## config.mk

```make
export PLATFORM = ihp-sg13g2
export DESIGN_NAME = uart_tx_fifo
export DESIGN_NICKNAME = d
export VERILOG_FILES = /design/src/rtl/uart_tx_fifo.sv
export SDC_FILE = /design/constraint.sdc
export NUM_CORES = 1
export LEC_CHECK = 0
export BUFFER_PORTS_ARGS = -buffer_cell sg13g2_buf_2
export CORE_MARGIN = 17
export CORE_UTILIZATION = 28
export DETAILED_ROUTE_END_ITERATION = 6
export SYNTH_ARGS = -nofsm -noshare
export SYNTH_HDL_FRONTEND = slang
export SYNTH_SLANG_ARGS = --single-unit
```

## constraint.sdc

```tcl
create_clock -name clk -period 1.5 [get_ports clk]
set_input_delay 0.075 -clock clk [delete_from_list [all_inputs] [get_ports clk]]
set_output_delay 0.075 -clock clk [all_outputs]
set_load 0.1 [all_outputs]
```

## src/rtl/uart_tx_fifo.sv

```systemverilog
// rtl/uart_tx_fifo.sv - parametrised UART transmitter with ready/valid input FIFO
// Optional parity bit: define UART_TX_PARITY_EN.
module uart_tx_fifo #(
   parameter int CLK_FREQ   = 100_000_000,
   parameter int BAUD       = 9600,
   parameter int DATA_W     = 8,
   parameter int STOP_BITS  = 1,
   parameter int FIFO_DEPTH = 4,
   parameter int PARITY_ODD = 0
) (
   input  logic                            clk,
   input  logic                            reset,
   input  logic                            tx_valid,
   input  logic [DATA_W-1:0]               tx_data,
   output logic                            tx_ready,
   output logic                            tx,
   output logic                            tx_busy,
   output logic                            tx_done,
   output logic [$clog2(FIFO_DEPTH+1)-1:0] fifo_level
);
   localparam int DIVISOR = CLK_FREQ / BAUD;
   localparam int CW      = $clog2(DIVISOR);
   localparam int LW      = $clog2(FIFO_DEPTH + 1);
   localparam int AW      = $clog2(FIFO_DEPTH);
   localparam int BW      = $clog2(DATA_W);

`ifdef UART_TX_PARITY_EN
   typedef enum logic [2:0] {S_IDLE, S_START, S_DATA, S_PARITY, S_STOP} state_t;
`else
   typedef enum logic [2:0] {S_IDLE, S_START, S_DATA, S_STOP} state_t;
`endif

   state_t              state_q;
   logic [CW-1:0]       baud_q;
   logic [BW-1:0]       bit_q;
   logic [DATA_W-1:0]   shift_q;
   logic                tx_q;
   logic                done_q;
   logic                rdy_q;
   logic [DATA_W-1:0]   mem [FIFO_DEPTH];
   logic [AW-1:0]       wr_q, rd_q;
   logic [LW-1:0]       count_q, count_d;
   logic                empty, full, push, pop;
   logic                baud_last, data_last, stop_last;
   logic [DATA_W-1:0]   head;
`ifdef UART_TX_PARITY_EN
   logic                par_q;
   logic                par_head;
   assign par_head = (PARITY_ODD != 0) ? ~^head : ^head;
`endif

   assign empty     = (count_q == '0);
   assign full      = (count_q == LW'(FIFO_DEPTH));
   assign head      = mem[rd_q];
   assign baud_last = (baud_q == CW'(DIVISOR - 1));
   assign data_last = (bit_q == BW'(DATA_W - 1));
   assign stop_last = (bit_q == BW'(STOP_BITS - 1));
   assign push      = tx_valid && !full;
   // IDLE waits one cycle of visible occupancy before popping; STOP chains frames with no gap.
   assign pop       = !empty && (((state_q == S_IDLE) && rdy_q) ||
                                 ((state_q == S_STOP) && baud_last && stop_last));

   assign tx_ready   = !full;
   assign tx         = tx_q;
   assign tx_done    = done_q;
   assign tx_busy    = (state_q != S_IDLE) || !empty;
   assign fifo_level = count_q;

   always_comb begin
      count_d = count_q;
      if (push && !pop)
         count_d = count_q + LW'(1);
      else if (pop && !push)
         count_d = count_q - LW'(1);
   end

   always_ff @(posedge clk) begin
      if (push)
         mem[wr_q] <= tx_data;
   end

   always_ff @(posedge clk or posedge reset) begin
      if (reset) begin
         wr_q    <= '0;
         rd_q    <= '0;
         count_q <= '0;
         rdy_q   <= 1'b0;
      end else begin
         if (push)
            wr_q <= wr_q + AW'(1);
         if (pop)
            rd_q <= rd_q + AW'(1);
         count_q <= count_d;
         rdy_q   <= !empty;
      end
   end

   always_ff @(posedge clk or posedge reset) begin
      if (reset) begin
         state_q <= S_IDLE;
         baud_q  <= '0;
         bit_q   <= '0;
         shift_q <= '0;
         tx_q    <= 1'b1;
         done_q  <= 1'b0;
`ifdef UART_TX_PARITY_EN
         par_q   <= 1'b0;
`endif
      end else begin
         done_q <= 1'b0;
         case (state_q)
            S_IDLE: begin
               tx_q <= 1'b1;
               if (pop) begin
                  shift_q <= head;
`ifdef UART_TX_PARITY_EN
                  par_q   <= par_head;
`endif
                  baud_q  <= '0;
                  tx_q    <= 1'b0;
                  state_q <= S_START;
               end
            end
            S_START: begin
               if (baud_last) begin
                  baud_q  <= '0;
                  tx_q    <= shift_q[0];
                  state_q <= S_DATA;
               end else
                  baud_q <= baud_q + CW'(1);
            end
            S_DATA: begin
               if (baud_last) begin
                  baud_q <= '0;
                  if (data_last) begin
                     bit_q   <= '0;
`ifdef UART_TX_PARITY_EN
                     tx_q    <= par_q;
                     state_q <= S_PARITY;
`else
                     tx_q    <= 1'b1;
                     state_q <= S_STOP;
`endif
                  end else begin
                     bit_q   <= bit_q + BW'(1);
                     shift_q <= shift_q >> 1;
                     tx_q    <= shift_q[1];
                  end
               end else
                  baud_q <= baud_q + CW'(1);
            end
`ifdef UART_TX_PARITY_EN
            S_PARITY: begin
               if (baud_last) begin
                  baud_q  <= '0;
                  tx_q    <= 1'b1;
                  state_q <= S_STOP;
               end else
                  baud_q <= baud_q + CW'(1);
            end
`endif
            S_STOP: begin
               done_q <= stop_last && (baud_q == CW'(DIVISOR - 2));
               if (baud_last) begin
                  baud_q <= '0;
                  if (stop_last) begin
                     bit_q <= '0;
                     if (pop) begin
                        shift_q <= head;
`ifdef UART_TX_PARITY_EN
                        par_q   <= par_head;
`endif
                        tx_q    <= 1'b0;
                        state_q <= S_START;
                     end else
                        state_q <= S_IDLE;
                  end else
                     bit_q <= bit_q + BW'(1);
               end else
                  baud_q <= baud_q + CW'(1);
            end
            default: state_q <= S_IDLE;
         endcase
      end
   end
endmodule
```

==> metrics.txt, run 1 <==
Slowest-stage cell, CP dfrbpq_1; Avg Vias per Cell 5.94; Worst EP required 1.67 ns; Syn Inst Count around 300; Avg WL per Cell 24.3 µm; CTS sink cnt 69; CTS tree done; Setup Crit Path Kind flip-flop to flip-flop; Num CTS Buffers 17; area of the multi-input gates around 2700 µm²; initial antenna violation count 0; maxcap violations 0; vias in the first global route 2553; initial core utilization slightly below 30%; clk buf depth 2; Well Taps 0; most frequent cells in the layout dfrbpq_1, mux2_1, o21ai_1, buf_1, tiehi; Worst slew margin 79.7%; max-fanout violation count 1; Total Routing Usage GR roughly 4.3%; via count ~2400; FF-to-FF End shift_q[6]; first-pass GRT wire length 16300 µm; final core utilization a little over a third; largest net degree at the start of global routing 17; Clock Skew 0.00741 ns; worst hold start tx_valid; yosys warns 1; Remaining DRCs 0; critical path cell sequence nor2b_1 -> nand4_1 -> buf_1 -> o21ai_1 -> o21ai_1 -> buf_2 -> mux2_1; Final Hold Viols 0; die area roughly 33000 µm²; Critical Path Most Common Cell o21ai_1; GPL Wtd Cong ~0.46; CP max stage delay around 0.21 ns; CP startpoint kind flip-flop; CP startpoint baud_q[5]; DR WL Metal3 around 4200 µm; CP arrival roughly 1.5 ns; RSZ-0062 raised after global routing no; synthesized cell area 6210 µm²; fin crit share 91.1%; drt first pass iters 4; syn avg cell area 20.6 µm²; top-level I/O count 18; most common cell after layout, fill and taps aside dfrbpq_1; htree depth 4; Reg-to-Reg Start baud_q[5]; wire length on Metal2 between 5000 and 6000 µm; maximum VDD drop 19.6 mV; Post-DRT Antenna Nets 0; Max Slew Vio Count 0; PD cells 1060 nW/µm²; cell taking the most area after synthesis dfrbpq_1; Antenna Diode Count 0; Total Power around 8.1 mW; worst-path maximum fanout 8; I/O Buffers 17; gr ovfl total 0; # placed instances between 300 and 400; status finished with violations; # fillers ~1300; post-synth cell types 34; nets 405; 1st-iter DRT viols roughly 150; # rows 38; failing checks max-fanout violations; Reg clk slew, reported paths around 0.030 ns; P_leak between 900 and 1000 nW; register area share after synthesis 54.5%; worst-margin pin slew about 0.51 ns; Routed WL 9910 µm; Area Growth Syn to Fin 23.9%; share of post-route cells with drive strength above 1 12.5%; FMAX 0.732 GHz; final HPWL from detailed placement a little over 7000 µm; crit path to shift_q[6]; post-synth top area share between 50% and 60%; register area approximately 3400 µm²; core area approximately 21000 µm²; Tmin final roughly 1.4 ns; Root Buffer buf_8; min-delay worst type primary input to flip-flop; Area contributors post-synth dfrbpq_1, mux2_1, mux4_1; die height 183 µm; WL Metal4 approximately 110 µm; insertion delay to the later sink of the worst-skew pair around 0.29 ns; DIE WIDTH 183 µm; Setup crit end kind flip-flop; R2R cell count 7; setup violators final 0; register-to-register setup slack around 0.13 ns; final non-filler cell total 407; Synth Register Bits between 60 and 70
[routing by layer]
metal   share of wire, %  vias up  track usage, %
Metal5                 0        -               0
Metal1                 -     1312               -
Metal4               1.1        0               0
Metal2                57     1080            10.9
Metal3                42       25            6.71
[registers in the layout (all words and copies together), names as in the netlist]
| register | cells |
|---|---|
| baud_q | 14 |
| wr_q | 2 |
| tx | 1 |
| bit_q | 3 |
| rd_q | 2 |
| fifo_level | 3 |
| rdy_q | 1 |
| mem | 32 |
| state_q | 2 |
| tx_done | 1 |
| shift_q | 8 |
[report_power, final]
part,internal (mW),switching (mW)
sequential,3.53,0.330
clock,1.64,0.671
combinational,1.02,0.948
total,6.20,1.95
[synth_stat cells, drive strengths merged]
| master | instances |
|---|---|
| tiehi | 1 |
| nand4 | 5 |
| nand3 | 15 |
| nor3 | 7 |
| buf | 15 |
| and4 | 3 |
| mux4 | 8 |
| nor4 | 2 |
| xnor2 | 7 |
| nor2b | 4 |
| dfrbpq | 69 |
| a21o | 5 |
| xor2 | 2 |
| a22oi | 1 |
| or4 | 2 |
| nor2 | 12 |
| a21oi | 13 |
| mux2 | 46 |
| or2 | 3 |
| nand2b | 6 |
| o21ai | 33 |
| inv | 9 |
| and3 | 2 |
| and2 | 4 |
| a221oi | 1 |
| nand2 | 22 |
| nand3b | 4 |
[what timing repair did]
item                                    4_1_cts  5_1_grt
setup buffers                                 0        3
hold endpoints to repair                     22        0
endpoints found under the setup margin        0        9
hold buffers                                  8        0
gates resized for setup                       0        1
[worst min-delay path by stage]
stage	cells after the start	to	slack (ns)
after floorplan	1	mem[0][0]	0.20
after global placement	1	rd_q[1]	0.27
after detailed placement	1	rd_q[1]	0.29
after CTS	3	fifo_level[1]	0.05
after global routing	3	fifo_level[1]	0.06
final	3	fifo_level[1]	0.05
[critical path: cells and delay by family, from the launching register on]
| family | cells | cell delay, ns |
|---|---|---|
| multiplexers | 1 | 0.15 |
| buffers and inverters | 2 | 0.31 |
| AND/OR/NAND/NOR | 2 | 0.31 |
| flip-flops | 1 | 0.21 |
| AO/OA/AOI/OAI | 2 | 0.27 |
[stage by stage]
stage / area, µm² / TNS [ns] / hold slack (ns) / worst slack, ns
6_report: 7690 / 0 / 0.0532 / 0.133
5_1_grt: 7690 / 0 / 0.0554 / 0.00292
4_1_cts: 7660 / 0 / 0.0496 / 0.117
3_5_place_dp: 6690 / 0 / 0.286 / 0.147
3_3_place_gp: 6690 / 0 / 0.270 / 0.155
2_1_floorplan: 6470 / -10.50 / 0.204 / -0.395
[final cells by class]
class | instances | share of cell area [%]
Clock buffer | 21 | 10.1
Clock inverter | 11 | 0.778
Inverter | 9 | 0.637
Multi-Input combinational cell | 207 | 34.5
Sequential cell | 69 | 44.0
Tie cell | 32 | 3.02
Timing Repair Buffer | 58 | 6.91
[kinds of logic after synthesis]
group / synth area share, %
flops: 54.5
xor+xnor: 2.10
buf+inv: 2.89
compound gates: 8.24
mux: 18.4
other cells: 0.117
simple gates: 13.8
No activity file was read; power rests on OpenSTA's default activity.
==> run 2, diff against run 1 <==
--- a/config.mk
+++ b/config.mk
@@ -9,6 +9,7 @@
 export CORE_MARGIN = 17
 export CORE_UTILIZATION = 28
 export DETAILED_ROUTE_END_ITERATION = 6
+export REMOVE_ABC_BUFFERS = 1
 export SYNTH_ARGS = -nofsm -noshare
 export SYNTH_HDL_FRONTEND = slang
 export SYNTH_SLANG_ARGS = --single-unit
==> run 2 against run 1 <==
  * Combinational power is essentially flat
  * Worst setup slack better by 0.0089 ns
  * Critical endpoint is now fifo_level[1]
  * Hold slack lost 0.044 ns
  * Global-route usage hardly changed
  * The run still ends with max-fanout violations unresolved
  * Cell count shrank 1.2%
==> metrics.txt, run 2 (same netlist as run 1, synthesis figures left out) <==
Well Taps 0; Reg clk slew, reported paths 0.03 ns; top flop regs mem x32, baud_q x14, shift_q x8; final HPWL from detailed placement roughly 7100 µm; CTS sink cnt between 60 and 70; Root Buffer buf_8; most common cell after layout, fill and taps aside dfrbpq_1; CTS tree done; most frequent cells in the layout dfrbpq_1, mux2_1, o21ai_1, tiehi, buf_1; Sw Share a little under a quarter; Biggest register mem; Routed WL between 9000 and 10000 µm; final core utilization between 30% and 40%; PD cells between 1000 and 1500 nW/µm²; max reg flops 32; Int Power between 6 and 7 mW; 1st-iter DRT viols 153; CP startpoint kind flip-flop; Setup crit end kind flip-flop; CP arrival around 1.5 ns; Avg Vias per Cell between 6 and 7; DIE WIDTH roughly 180 µm; FMAX 0.737 GHz; initial antenna violation count 0; share of post-route cells with drive strength above 1 between 10% and 20%; failing checks max-fanout violations; maxcap violations 0; Num CTS Buffers 17; # fillers around 1300; Final Hold Viols 0; htree depth 4; Area Growth Syn to Fin 23.1%; Gate power share approximately a quarter; fin crit share around nine tenths; sequential share of power around 48%; largest net degree at the start of global routing 17; gr ovfl total 0; core area ~21000 µm²; maximum VDD drop around 11 mV; dpl ws 0.120 ns; status finished with violations; Max Slew Vio Count 0; Tmin final ~1.4 ns; # rows 38; I/O Buffers 17; min-delay worst type primary input to flip-flop; nets roughly 400; worst-margin pin slew between 0.2 and 0.3 ns; final non-filler cell total between 400 and 500; die height approximately 180 µm; clk buf depth 2; P_sw slightly below 2 mW; first-pass GRT wire length 16500 µm; hold_ws a little under 0.01 ns; max-fanout violation count 1; worst-path maximum fanout 5; clock share of power about 28%; die area about 33000 µm²; # placed instances around 360; Antenna Diode Count 0; Worst slew margin ~89%; top-level I/O count 18; Post-DRT Antenna Nets 0; Clock Skew about 0.0073 ns; Setup WS post-layout about 0.14 ns; initial core utilization a little under 30%; setup violators final 0; Setup Crit Path Kind flip-flop to flip-flop; Worst EP required 1.66 ns; Avg WL per Cell 24.5 µm; GPL Wtd Cong roughly 0.46; vias in the first global route roughly 2600; Remaining DRCs 0; via count between 2000 and 2500; Post-CTS Resized 0; insertion delay to the later sink of the worst-skew pair 0.29 ns; P_leak around 900 nW; drt first pass iters 4; Total Routing Usage GR ~4.3%
run 2: worst max-delay path, stage by stage (launching register included):
cell,delay (ns)
dfrbpq_1,0.22
nor2b_2,0.14
nand4_1,0.16
buf_1,0.10
or4_2,0.29
and4_2,0.15
nand2b_1,0.08
o21ai_1,0.09
run 2: through the flow:
| stage | instance area, µm² | power [mW] | TNS, ns |
|---|---|---|---|
| after floorplan | 6300 | 5.32 | -21.80 |
| after global placement | 6680 | 5.77 | 0 |
| after detailed placement | 6680 | 5.83 | 0 |
| after CTS | 7580 | 8.15 | 0 |
| after global routing | 7640 | 8.48 | -0.00207 |
| final | 7640 | 8.10 | 0 |
run 2: what timing repair did:
item                                    4_1_cts  5_1_grt
hold endpoints to repair                     23        0
endpoints found under the setup margin        0       24
hold buffers                                  6        0
setup buffers                                 0        6
run 2: final timing paths:
kind | start | end | slack [ns] | cells past startpoint
worst min-delay path | tx_data[7] | mem[2][7] | 0.01 | 2
min in group asynchronous | reset | baud_q[0] | 0.16 | 2
worst min register to register | rd_q[1] | rd_q[1] | 0.28 | 1
max in group asynchronous | reset | shift_q[1] | 1.00 | 4
worst max register to register | baud_q[7] | fifo_level[1] | 0.14 | 7
worst max-delay path | baud_q[7] | fifo_level[1] | 0.14 | 7
run 2: cell type report:
type / count / area, µm² / area share [%]
sequential: 69 / 3380 / 44.2
inverter: 9 / 49.0 / 0.641
clock inverter: 11 / 59.9 / 0.783
multi-input combinational: 207 / 2640 / 34.5
clock buffer: 17 / 749 / 9.81
tie: 32 / 232 / 3.04
timing repair buffer: 57 / 532 / 6.96
run 2: layer usage:
layer | routed length (µm) | track usage, % | part of all wire [%]
Metal2 | 5410 | 11.1 | 55
Metal3 | 4320 | 6.68 | 44
Metal5 | 0 | 0 | 0
Metal4 | 116 | 0 | 1.2
run 2: power by group through the flow:
stage          Clock, mW  Combinational (mW)  Sequential, mW
6_report            2.28                1.97            3.85
5_1_grt             2.39                2.16            3.93
4_1_cts             2.32                1.98            3.86
3_5_place_dp           0                1.95            3.88
3_3_place_gp           0                1.91            3.86
2_1_floorplan          0                1.35            3.97
